===== config.mk =====
export PLATFORM = ihp-sg13g2
export DESIGN_NAME = bcd_display_scan
export DESIGN_NICKNAME = d
export VERILOG_FILES = /design/src/rtl/bcd_display_scan.sv
export SDC_FILE = /design/constraint.sdc
export NUM_CORES = 1
export LEC_CHECK = 0
export ABC_AREA = 0
export ABC_CLOCK_PERIOD_IN_PS = 2400
export BUFFER_PORTS_ARGS = -buffer_cell sg13g2_buf_2
export CORE_UTILIZATION = 32
export DETAILED_ROUTE_END_ITERATION = 8
export PLACE_DENSITY = 0.49
export SYNTH_ARGS = -nofsm -noshare
export SYNTH_HDL_FRONTEND = slang
export SYNTH_SLANG_ARGS = --single-unit

===== constraint.sdc =====
create_clock -name clk -period 2.4 [get_ports clk]
set_input_delay 0.24 -clock clk [delete_from_list [all_inputs] [get_ports clk]]
set_output_delay 0.24 -clock clk [all_outputs]
set_load 0.01 [all_outputs]

===== src/rtl/bcd_display_scan.sv =====
// bcd_display_scan
//   Multiplexed 7-segment driver. Holds a sign+BCD word in a shadow register
//   and scans one digit at a time onto a shared active-low segment bus.
//   Decodes the sign nibble, optionally blanks leading zeros, and blinks the
//   whole display while the sign code reports overflow.
//
// Ports
//   clk       system clock, rising edge
//   rst       asynchronous reset, active-high
//   BCD_IN    packed word: MS nibble = sign code, remaining nibbles = BCD
//             magnitude with digit 0 in the LS nibble
//   load      capture BCD_IN into the shadow register
//   lz_blank  1 = blank leading zeros of the magnitude
//   SEG       segments {g,f,e,d,c,b,a}, active-low, registered
//   AN        digit enables, one-hot active-low, bit k = digit k, registered
//   ovf       registered flag: shadow sign code is the overflow code (4'hb)

module bcd_display_scan #(
    parameter int DIGITS       = 6,
    parameter int REFRESH_DIV  = 50000,
    parameter int BLINK_FRAMES = 64
) (
    input  logic                  clk,
    input  logic                  rst,
    input  logic [4*DIGITS-1:0]   BCD_IN,
    input  logic                  load,
    input  logic                  lz_blank,
    output logic [6:0]            SEG,
    output logic [DIGITS-1:0]     AN,
    output logic                  ovf
);

    localparam int PW = $clog2(REFRESH_DIV);
    localparam int IW = $clog2(DIGITS);
    localparam int BW = (BLINK_FRAMES > 1) ? $clog2(BLINK_FRAMES) : 1;

    localparam logic [PW-1:0] PRE_LAST = PW'(REFRESH_DIV - 1);
    localparam logic [IW-1:0] IDX_LAST = IW'(DIGITS - 1);
    localparam logic [BW-1:0] BLK_LAST = BW'(BLINK_FRAMES - 1);

    localparam logic [3:0] SIGN_NEG = 4'ha;
    localparam logic [3:0] SIGN_OVF = 4'hb;
    localparam logic [6:0] SEG_OFF  = 7'h7F;

    logic [4*DIGITS-1:0] shadow;
    logic [PW-1:0]       presc;
    logic [IW-1:0]       idx;
    logic [BW-1:0]       blink_cnt;
    logic                blink_ph;

    logic [3:0]          sign;
    logic [3:0]          nib;
    logic [DIGITS-2:0]   zero_above;
    logic                all_zero;
    logic [6:0]          seg_dec;
    logic [6:0]          seg_next;
    logic [DIGITS-1:0]   an_next;

    assign sign = shadow[4*DIGITS-1 -: 4];
    assign nib  = shadow[4*idx +: 4];

    // Shadow capture, digit prescaler, scan index and blink timing.
    always_ff @(posedge clk or posedge rst) begin
        if (rst) begin
            shadow    <= {4'hc, {(4*(DIGITS-1)){1'b0}}};
            presc     <= '0;
            idx       <= '0;
            blink_cnt <= '0;
            blink_ph  <= 1'b0;
        end else begin
            if (load)
                shadow <= BCD_IN;
            if (presc == PRE_LAST) begin
                presc <= '0;
                if (idx == IDX_LAST) begin
                    idx <= '0;
                    // Frame boundary: blink timing runs whatever the sign is.
                    if (blink_cnt == BLK_LAST) begin
                        blink_cnt <= '0;
                        blink_ph  <= ~blink_ph;
                    end else begin
                        blink_cnt <= blink_cnt + 1'b1;
                    end
                end else begin
                    idx <= idx + 1'b1;
                end
            end else begin
                presc <= presc + 1'b1;
            end
        end
    end

    // zero_above[k] is set when magnitude digit k and every magnitude digit
    // above it are zero, i.e. digit k is a leading zero.
    always_comb begin
        zero_above = '0;
        all_zero   = 1'b1;
        for (int k = DIGITS - 2; k >= 0; k--) begin
            all_zero      = all_zero & (shadow[4*k +: 4] == 4'h0);
            zero_above[k] = all_zero;
        end
    end

    always_comb begin
        case (nib)
            4'd0:    seg_dec = 7'h40;
            4'd1:    seg_dec = 7'h79;
            4'd2:    seg_dec = 7'h24;
            4'd3:    seg_dec = 7'h30;
            4'd4:    seg_dec = 7'h19;
            4'd5:    seg_dec = 7'h12;
            4'd6:    seg_dec = 7'h02;
            4'd7:    seg_dec = 7'h78;
            4'd8:    seg_dec = 7'h00;
            4'd9:    seg_dec = 7'h10;
            default: seg_dec = SEG_OFF;
        endcase
    end

    always_comb begin
        seg_next = SEG_OFF;
        if (idx == IDX_LAST) begin
            case (sign)
                SIGN_NEG: seg_next = 7'b0111111;
                SIGN_OVF: seg_next = 7'b0000110;
                default:  seg_next = SEG_OFF;
            endcase
        end else if (lz_blank && (idx != '0) && zero_above[idx]) begin
            seg_next = SEG_OFF;
        end else begin
            seg_next = seg_dec;
        end
        // Blink blanks segments only; the digit enables keep scanning.
        if (sign == SIGN_OVF && blink_ph)
            seg_next = SEG_OFF;
    end

    assign an_next = ~(DIGITS'(1) << idx);

    always_ff @(posedge clk or posedge rst) begin
        if (rst) begin
            SEG <= SEG_OFF;
            AN  <= '1;
            ovf <= 1'b0;
        end else begin
            SEG <= seg_next;
            AN  <= an_next;
            ovf <= (sign == SIGN_OVF);
        end
    end

endmodule


# After elaboration in Yosys (flattened, before gate mapping)
# Memory sizes are Yosys's and may differ from the RTL's.
# Index checks and enable logic that the tools add are counted.
[word_totals]
ff_bits = 64
out_inout_bits = 14
rom_bits = 112
word_cells = 46
latchBits = 0
input_bits = 28
mem_count = 1
ram_bits = 0
[op_classes]
eq_ne = 5
mul = 0
shift = 2
n_reduce_logical = 11
magnitude_cmp = 1
add_sub_neg = 3
mux = 9
div_mod_pow = 0
bitwise = 6
[mem_list]
columns = ["name", "depth", "width", "rd", "rd_clocked_by_memory_dff", "wr", "line_no", "source"]
rows = [
  ["(no name shown)", 16, 7, 1, 0, 0, "105", "case (nib)"],
]
[ops]
columns = ["op", "n"]
rows = [
  ["indexed part select 24 x 6 -> 4 bit", 1],
  ["two-way mux 7 bit", 3],
  ["logical NOT 4 bit", 5],
  ["adder 16 x 1 -> 16 bit (second input constant)", 1],
  ["== test 16 bit (second input constant)", 1],
  ["two-way mux 16 bit", 1],
  ["one-hot mux 7 bit (2 select lines)", 1],
  ["== test 4 bit (second input constant)", 2],
  ["adder 6 x 1 -> 6 bit (second input constant)", 1],
  ["== test 6 bit (second input constant)", 1],
  ["two-way mux 6 bit", 1],
  ["NOT 6 bit", 1],
  ["<< shifter 1 x 3 -> 6 bit (first input constant)", 1],
  ["bitwise AND 1 bit", 4],
  ["< comparator 3 x 4 -> 1 bit (second input constant)", 1],
  ["adder 3 x 1 -> 3 bit (second input constant)", 1],
  ["binary-select mux 1 bit (select 3 bit)", 1],
  ["== test 3 bit (second input constant)", 1],
  ["logical AND 1 bit", 3],
  ["two-way mux 3 bit", 1],
  ["AND reduction 3 bit", 1],
  ["nonzero test 3 bit", 1],
  ["AND reduction 2 bit", 1],
  ["two-way mux 1 bit", 1],
  ["NOT 1 bit", 1],
]

# Longest topological paths before layout
# Gate-level depths: netlist of run 1.
[depth]
depth_word = 11
depth_mapped = 9
ltp_nobuf = 9

# Worst setup path before layout of run 1
# Ideal clock, no wire load.
[synth_timing]
kind = "flip-flop to flip-flop"
from = "reg presc[1]"
to = "reg presc[15]"
path_stages_with_launch = 9
setup_time_ps = 122
path_buffers = 1
synth_period_minus_slack_ps = 1340
path_slack_ps = 1060
required_ps = 2278
t_arrival_ps = 1218
cell_sequence = "dfrbpq_1 and4_1 buf_8 nand4_1 nor2_2 and4_2 nand4_1 nand3_1 o21ai_1"
[synth_between]
elab_chain_len = 2
word_cells_on_any_way = 3
classes_between = "add/sub (1); eq/ne (1); mux (1)"
[synth_rtl]
columns = ["element", "line_no", "source"]
rows = [
  ["from (decl)", "46", "logic [PW-1:0] presc;"],
  ["from (signal assigned)", "88", "presc <= presc + 1'b1;"],
  ["adder 16 x 1 -> 16 bit or == test 16 bit (tied branches)", "88, 73", ""],
  ["two-way mux 16 bit *", "73", "if (presc == PRE_LAST) begin"],
]
# Every way passes the cells marked *; elsewhere a longest branch is shown, timed or not.
# A chain may end at the register's enable or synchronous reset.

# Worst setup path in the final report of run 1
[layout_timing]
from = "reg idx[1]"
to = "reg SEG[3]"
[layout_between]
elab_chain_len = 6
word_cells_on_any_way = 11
classes_between = "eq/ne (1); shift (1); mux (5); reduce/logical (3); memory (1)"
[layout_rtl]
columns = ["element", "line_no", "source"]
rows = [
  ["from (decl)", "47", "logic [IW-1:0] idx;"],
  ["from (signal assigned)", "85", "idx <= idx + 1'b1;"],
  ["parallel branches: the longest is 4 deep, another holds memory (16 x 7 bit)", "--", ""],
  ["two-way mux 7 bit *", "122", "if (idx == IDX_LAST) begin"],
  ["two-way mux 7 bit *", "134", "if (sign == SIGN_OVF && blink_ph)"],
  ["to (signal assigned)", "146", "SEG <= seg_next;"],
  ["to (decl)", "28", "output logic [6:0] SEG,"],
]
# Every way passes the cells marked *. The select of a mux whose other input is x is not followed.

==> metrics.md, run 1 <==
| Metric | Value |
|---|---|
| Fill count | `1,044` |
| Die X | `165.5 µm` |
| DRT Pass-1 Iters | `4` |
| Failing checks | `fanout limit` |
| Number of setup buffers added after CTS | `0` |
| Share of layout cells above drive strength 1 | `18.21%` |
| Setup violators final | `0` |
| Standard-cell rows | `34` |
| Avg WL per Cell | `24.71 µm` |
| Mapped Cells | `286` |
| Syn nets | `314` |
| Via Count | `2,120` |
| Max-fanout violation count | `1` |
| RSZ-0062 raised after global routing | `false` |
| Number of nets with antenna violations after routing | `0` |
| Relative slew slack | `90.27%` |
| First-pass GRT wire length | `14,130 µm` |
| Worst path arrival time | `1.86 ns` |
| Worst min-delay path category | `input port to flip-flop` |
| Port buffer count | `41` |
| Remaining DRCs | `0` |
| Antenna violations before repair | `0` |
| # diodes | `0` |
| Area Growth Syn to Fin | `15.51%` |
| # Taps | `0` |
| Netlist cell types | `29` |
| Peak supply drop | `4.440 mV` |
| Avg Cell Area, Syn | `19.06 µm²` |
| Root buffer cell | `buf_4` |
| Finished layout cell area | `6296 µm²` |
| Total global routing overflow | `0` |
| CP endpoint kind | `flip-flop` |
| Min Tclk post-route | `1.653 ns` |
| GRT Util Overall | `4.754%` |
| # Max-Cap Violations | `0` |
| GPL Wtd Cong | `0.4895` |
| P per Cell Area | `388.8 nW/µm²` |
| Worst-path clk slew | `0.03 ns` |
| Post-synthesis sequential area ratio | `57.52%` |
| Ys Warns | `1` |
| Num ports | `42` |
| Pin count of the biggest net entering global routing | `17` |
| # H-tree levels | `4` |
| Top FF cell, synth | `dfrbpq_1` |
| Clk sink count | `64` |
| Critical Path Start Type | `flip-flop` |
| Total Power | `2.448 mW` |
| Fmax | `605.1 MHz` |
| Most frequent cell after synthesis | `dfrbpq_1` |
| Placed instance area | `5904 µm²` |
| Post-cts gate resize count | `0` |
| Worst Path Max Fanout | `8` |
| Die area | `27,390 µm²` |
| Slew @ Worst Pin | `0.2440 ns` |
| P_leak | `686.6 nW` |
| CTS Hold Bufs | `0` |
| CTS Buf Count | `17` |
| Initial drt markers | `86` |
| Yosys top cell by area | `dfrbpq_1` |
| Share of the synthesized area in the top cell type | `57.52%` |
| Sum Neg Setup Slack | `0 ns` |
| Pins Over Slew Limit | `0` |
| Flops & latches, synth | `64` |
| Clk_skew | `0.006683 ns` |
| Initial Utilization | `32.60%` |
| Worst-Skew Late Latency | `0.34 ns` |
| Hpwl dp | `6725 µm` |
| Post-Route WL | `8820 µm` |
| Fin nets | `387` |
| Final Hold Fails | `0` |
| Via/cell ratio | `5.938` |
| WS Path Type | `flip-flop to flip-flop` |
| Multi-input gate area | `2116 µm²` |
| Cell Area, Synth | `5450 µm²` |
| Period utilisation layout | `68.86%` |
| CTS Buffer Depth | `2` |
| Number of global-route vias before repair | `2,336` |
| Outcome | `finished, violations left` |
| Register area | `3135 µm²` |
| DIE HEIGHT | `165.5 µm` |
| Largest cells by area after synthesis | `dfrbpq_1, mux2_1, xnor2_1, nand2_1, a21oi_1` |
| Synth cell count leaders | `dfrbpq_1, mux2_1, nand2_1` |
| Core ar. | `16,720 µm²` |
| Worst endpoint required time | `2.61 ns` |
| Clock tree from TritonCTS | `done` |
cells in the final DEF, fill, tap and decap left out, types with 2 or more instances in the layout:
master / netlist / final
and3_1: 2 / 2
nor4_1: 7 / 7
buf_8: 1 / 16
o21ai_1: 15 / 15
inv_1: 23 / 23
nand4_1: 7 / 7
mux2_1: 27 / 27
buf_2: 0 / 43
nand2_1: 27 / 27
nor3_1: 4 / 4
dfrbpq_1: 64 / 64
and3_2: 2 / 2
buf_1: 7 / 19
nand3b_1: 2 / 2
xor2_1: 6 / 6
nand2b_1: 6 / 6
and2_1: 9 / 9
a22oi_1: 3 / 3
and4_1: 2 / 2
nand3_1: 10 / 10
xnor2_1: 17 / 17
nor2b_1: 8 / 8
a21oi_1: 15 / 15
nor2_2: 2 / 2
nor2_1: 15 / 15
sequential cells by signal, indices dropped and copies added (netlist names):
register	count
blink_ph	1
AN	6
blink_cnt	6
presc	16
ovf	1
shadow	24
idx	3
SEG	7
worst max-delay path, cell delays in order, from the launching register on:
cell	delay, ns
dfrbpq_1	0.21
buf_1	0.17
buf_1	0.17
mux2_1	0.19
and3_1	0.10
a221oi_1	0.17
nand3b_1	0.23
nand2_1	0.08
nand4_1	0.11
a21oi_1	0.09
logic make-up after synthesis:
logic type / Yosys count / synth area share (%)
xor gates and xnor gates: 23 / 6.125
AOI/OAI and AO/OA: 35 / 6.090
DFF: 64 / 57.52
muxes: 27 / 8.988
buffers and inverters: 31 / 3.662
and+or+nand+nor: 106 / 17.61
metrics by stage:
step / worst slack [ns] / hold WS [ns] / cells / util, %
2_1_floorplan: 0.8312 / 0.2590 / 286 / -
3_3_place_gp: 0.8453 / 0.2677 / 340 / 35.32
3_5_place_dp: 0.7971 / 0.2736 / 340 / 35.32
4_1_cts: 0.7699 / 0.03127 / 357 / 37.66
5_1_grt: 0.6390 / 0.02788 / 357 / 37.66
6_report: 0.7474 / 0.04646 / 357 / 37.66
final timing paths:
path	start	endpoint	slack [ns]	depth (start not counted)
worst max-delay path	idx[1]	SEG[3]	0.75	9
worst min-delay path	BCD_IN[23]	shadow[23]	0.05	2
worst max register to register	idx[1]	SEG[3]	0.75	9
worst min register to register	presc[3]	presc[3]	0.28	1
max in group asynchronous	rst	AN[3]	1.54	5
min in group asynchronous	rst	shadow[19]	0.31	2
power breakdown:
part	switching (mW)	internal, mW
sequential	0.0221	1.49
combinational	0.0701	0.0744
clock	0.288	0.501
metal layers:
metal | track usage [%] | share of wire [%] | wire, µm | up-vias
Metal5 | 0 | 0 | 0 | -
Metal4 | 0 | 0.32 | 28 | 0
Metal3 | 8.363 | 50 | 4433 | 6
Metal2 | 10.87 | 49 | 4357 | 950
Metal1 | - | - | - | 1164
final cells by class:
class | count | area share (%)
clock buffers | 17 | 6.225
multi-input cells | 191 | 33.60
flip-flops and latches | 64 | 49.80
inverters | 23 | 1.988
repair buffers | 62 | 8.386
(Power assumes the default switching activity.)
==> run 2: changes to the inputs <==
Settings changed: ABC_CLOCK_PERIOD_IN_PS 2400 to 1500, PLACE_DENSITY 0.49 to 0.51.
Clock period 2.4 ns to 1.5 ns, I/O delays scaled along.
==> run 2 against run 1 <==
- the run still ends with fanout limit unresolved
- largest cell class unchanged
- first-iteration DRC count increased by 47%
- sequential power increased by 60%
- clock skew hardly changed
- via count rose by 6.6%
- total power is 61% higher
- global-route usage increased by 0.20 points
- clock power increased by 59%
- cell count rose by 10%
==> metrics.md, run 2 (synthesized netlist as in run 1, its figures left out) <==
| Metric | Value |
|---|---|
| Outcome | `finished, violations left` |
| Failing checks | `fanout limit` |
| Fill count | `1,031` |
| Worst min-delay path category | `input port to flip-flop` |
| Worst-path clk slew | `0.03 ns` |
| Via/cell ratio | `5.734` |
| Biggest register | `shadow` |
| Hpwl dp | `6985 µm` |
| Worst endpoint required time | `1.70 ns` |
| Worst path max stage delay | `0.25 ns` |
| Remaining DRCs | `0` |
| Clk sink count | `64` |
| Pin count of the biggest net entering global routing | `17` |
| Min Tclk post-route | `1.377 ns` |
| CP max-delay cell | `dfrbpq_1` |
| Worst-Skew Late Latency | `0.33 ns` |
| Period utilisation layout | `91.82%` |
| Biggest regs | `shadow x24, presc x16, SEG x7` |
| # diodes | `0` |
| Area Growth Syn to Fin | `24.70%` |
| CTS Buf Count | `17` |
| Relative slew slack | `91.16%` |
| DRT Pass-1 Iters | `4` |
| Most frequent cells in the layout | `dfrbpq_1, buf_2, buf_1, mux2_1, nand2_1` |
| Clock tree from TritonCTS | `done` |
| Number of global-route vias before repair | `2,462` |
| CP endpoint kind | `flip-flop` |
| Initial Utilization | `32.60%` |
| First-pass GRT wire length | `14,850 µm` |
| WS Path Type | `flip-flop to flip-flop` |
| # Max-Cap Violations | `0` |
| P_leak | `660.2 nW` |
| Pins Over Slew Limit | `0` |
| Worst path arrival time | `1.58 ns` |
| Clk_skew | `0.006210 ns` |
| Worst Path Max Fanout | `6` |
| CTS Buffer Depth | `2` |
| Port buffer count | `41` |
| Avg WL per Cell | `23.53 µm` |
| Fmax | `726.1 MHz` |
| Share of layout cells above drive strength 1 | `17.26%` |
| CP Cell Sequence | `buf_2 -> mux2_1 -> a221oi_1 -> nand3b_1 -> nand2_1 -> nand4_1 -> a21oi_1` |
| Slew @ Worst Pin | `0.2217 ns` |
| Die X | `165.5 µm` |
| Via Count | `2,259` |
| Crit path buf inv count | `1` |
| Setup violators final | `0` |
| Critical Path Start Type | `flip-flop` |
| DIE HEIGHT | `165.5 µm` |
| Final core occ | `40.66%` |
| Sum Neg Setup Slack | `0 ns` |
| GRT Util Overall | `4.953%` |
| Root buffer cell | `buf_4` |
| Post-Route WL | `9270 µm` |
| Max-fanout violation count | `1` |
| Register area | `3135 µm²` |
| Number of nets with antenna violations after routing | `0` |
| CP delay by family, top | `simple AND/OR/NAND/NOR gates` |
| Die area | `27,390 µm²` |
| # Taps | `0` |
| Initial drt markers | `126` |
| Place WS | `0.1127 ns` |
| Total global routing overflow | `0` |
| P per Cell Area | `581.7 nW/µm²` |
| RSZ-0062 raised after global routing | `false` |
| Max reg flops | `24` |
| Fin nets | `424` |
| Peak supply drop | `4.956 mV` |
| Final WS setup | `0.1227 ns` |
| Fin Hold WS | `0.08429 ns` |
| Antenna violations before repair | `0` |
| Core ar. | `16,720 µm²` |
| Final Hold Fails | `0` |
| # H-tree levels | `4` |
| Leading cell type in the layout, fill and taps excluded | `dfrbpq_1` |
| GPL Wtd Cong | `0.4806` |
| Standard-cell rows | `34` |
| Total Power | `3.953 mW` |
| Num ports | `42` |
| Multi-input gate area | `2123 µm²` |
==> run 2: cell type report <==
cell class	instances	area share [%]
flip-flops and latches	64	46.13
clock buffers	17	5.766
multi-input cells	191	31.23
inverters	23	1.842
repair buffers	99	15.03
==> run 2: metrics by stage <==
stage | cell area [µm²] | cells
3_3_place_gp | 5991 | 351
3_5_place_dp | 5991 | 351
2_1_floorplan | 5450 | 286
5_1_grt | 6797 | 394
6_report | 6797 | 394
4_1_cts | 6677 | 386
==> run 2: repair_timing <==
| action | CTS | global route |
|---|---|---|
| endpoints found under the hold margin | 18 | 6 |
| setup buffers | 0 | 2 |
| hold buffers | 18 | 6 |
| resized for setup | 0 | 2 |
| endpoints found under the setup margin | 0 | 6 |
==> run 2: where the power goes <==
part	internal, mW	switching (mW)	total, mW
logic	0.156	0.119	0.275
clock network	0.801	0.453	1.26
registers	2.39	0.0379	2.42
==> run 2: metal layers <==
metal,GRT usage [%],wire length [µm]
Metal2,11.77,4843
Metal5,0,0
Metal3,8.376,4317
Metal4,0,108
==> run 2: path summary, 6_finish.rpt <==
kind / from / endpoint / slack, ns / depth (start not counted)
worst max-delay path: idx[1] / SEG[3] / 0.12 / 7
worst max register to register: idx[1] / SEG[3] / 0.12 / 7
worst min register to register: blink_cnt[5] / blink_cnt[5] / 0.28 / 1
worst min-delay path: load / shadow[2] / 0.08 / 2
min in group asynchronous: rst / presc[8] / 0.10 / 2
max in group asynchronous: rst / presc[15] / 0.96 / 4
==> run 3: changes to the inputs <==
Settings changed: REMOVE_ABC_BUFFERS set to 1, SKIP_CTS_REPAIR_TIMING set to 1.
==> run 3 against run 2 <==
- the run still ends with fanout limit unresolved
- via count fell by 1.7%
- non-clock buffer count fell by 4
- clock-buffer cell count did not move
- sequential cell count did not move
- critical path depth rose by 1
- sequential power barely moved
- cell count fell by 1.0%
- die area did not move
- fmax fell by 0.18%
==> metrics.md, run 3 (synthesized netlist as in run 1, its figures left out) <==
| Metric | Value |
|---|---|
| Outcome | `finished, violations left` |
| Failing checks | `fanout limit` |
| Slew @ Worst Pin | `0.2270 ns` |
| Worst endpoint required time | `1.71 ns` |
| Clk sink count | `64` |
| Worst path max stage delay | `0.28 ns` |
| Clock tree from TritonCTS | `done` |
| Share of layout cells above drive strength 1 | `18.72%` |
| Metal2 usage | `11.06%` |
| CP endpoint kind | `flip-flop` |
| Relative slew slack | `90.95%` |
| Critical Path Start Type | `flip-flop` |
| # Taps | `0` |
| GR peak layer | `Metal2` |
| Biggest regs | `shadow x24, presc x16, SEG x7` |
| DIE HEIGHT | `165.5 µm` |
| Setup violators final | `0` |
| Standard-cell rows | `34` |
| Hold depth | `2` |
| Worst path arrival time | `1.59 ns` |
| Avg WL per Cell | `22.76 µm` |
| Final Hold Fails | `0` |
| Worst-path clk slew | `0.03 ns` |
| Total global routing overflow | `0` |
| R2R Setup Slk | `0.12 ns` |
| Final core occ | `40.66%` |
| CP Cell Sequence | `buf_8 -> mux2_1 -> a221oi_1 -> nand3b_1 -> buf_4 -> nand2_1 -> nand4_1 -> a21oi_1` |
| # Max-Cap Violations | `0` |
| Crit path buf inv count | `2` |
| Fmax | `724.7 MHz` |
| Hpwl dp | `6836 µm` |
| CTS Buffer Depth | `2` |
| First-pass GRT wire length | `13,990 µm` |
| Max reg flops | `24` |
| Worst min-delay path category | `input port to flip-flop` |
| Pin count of the biggest net entering global routing | `17` |
| Placed instance area | `5984 µm²` |
| Reg2reg start | `idx[1]` |
| CTS Buf Count | `17` |
| Finished layout cell area | `6797 µm²` |
| Num ports | `42` |
| GRT Util Overall | `4.702%` |
| Metal4 Use GR | `0%` |
| GPL Wtd Cong | `0.4959` |
| Core ar. | `16,720 µm²` |
| Initial drt markers | `107` |
| Fin Hold WS | `0.06186 ns` |
| P per Cell Area | `580.8 nW/µm²` |
| Critical Path Stages | `8` |
| Non-filler cells, final | `390` |
| Worst-Skew Late Latency | `0.33 ns` |
| Worst Path Max Fanout | `8` |
| # diodes | `0` |
| Period utilisation layout | `91.99%` |
| Critical path origin | `idx[1]` |
| Total Power | `3.948 mW` |
| Reg2reg path depth | `8` |
| Number of nets with antenna violations after routing | `0` |
| DRT Pass-1 Iters | `4` |
| Number of global-route vias before repair | `2,336` |
| CP delay by family, top | `flip-flops` |
| Die area | `27,390 µm²` |
| Max-fanout violation count | `1` |
| Inst Count DP | `348` |
| P_leak | `657.9 nW` |
| Pins Over Slew Limit | `0` |
| Metal3 GRT Util | `8.037%` |
| Fill count | `1,046` |
| Die X | `165.5 µm` |
| Via/cell ratio | `5.695` |
| Area Growth Syn to Fin | `24.70%` |
| Hold wc startpoint | `load` |
| Clk_skew | `0.003874 ns` |
| Port buffer count | `41` |
| Antenna violations before repair | `0` |
| Initial Utilization | `32.60%` |
| Peak supply drop | `3.872 mV` |
| CP max-delay cell | `dfrbpq_1` |
| Min Tclk post-route | `1.380 ns` |
| Fin nets | `420` |
| Post-Route WL | `8877 µm` |
| WS Path Type | `flip-flop to flip-flop` |
| Most frequent cells in the layout | `dfrbpq_1, buf_2, mux2_1, nand2_1, dlygate4sd3_1` |
| Root buffer cell | `buf_4` |
| Remaining DRCs | `0` |
| Leading cell type in the layout, fill and taps excluded | `dfrbpq_1` |
| Biggest register | `shadow` |
| Via Count | `2,221` |
| # H-tree levels | `4` |
-- run 3: area by class of cell --
class                      instances  area, µm²  area share [%]
clock buffer                      17      391.9           5.766
timing repair buffer              95       1014           14.92
multi-input combinational        191       2130           31.34
inverter                          23      125.2           1.842
sequential                        64       3135           46.13
-- run 3: report_power, final --
group          total [mW]  switching (mW)  internal (mW)
logic               0.274           0.117          0.157
registers            2.42          0.0367           2.39
clock network        1.25           0.449          0.802
-- run 3: final timing paths --
path                                 to
setup reg to reg                 SEG[3]
min in group asynchronous     presc[11]
hold / removal                shadow[9]
max in group asynchronous  blink_cnt[5]
hold reg to reg                blink_ph
setup / recovery                 SEG[3]
-- run 3: through the flow --
step | setup WS (ns) | setup TNS, ns
2_1_floorplan | 0.02122 | 0
3_3_place_gp | 0.1251 | 0
3_5_place_dp | 0.1011 | 0
4_1_cts | 0.08902 | 0
5_1_grt | -0.01198 | -0.01198
6_report | 0.1202 | 0
-- run 3: layer usage --
| layer | routed length (µm) | vias to the layer above | share of wire, % |
|---|---|---|---|
| Metal1 | - | 1231 | - |
| Metal4 | 66 | 0 | 0.74 |
| Metal2 | 4678 | 976 | 53 |
| Metal5 | 0 | - | 0 |
| Metal3 | 4132 | 14 | 47 |
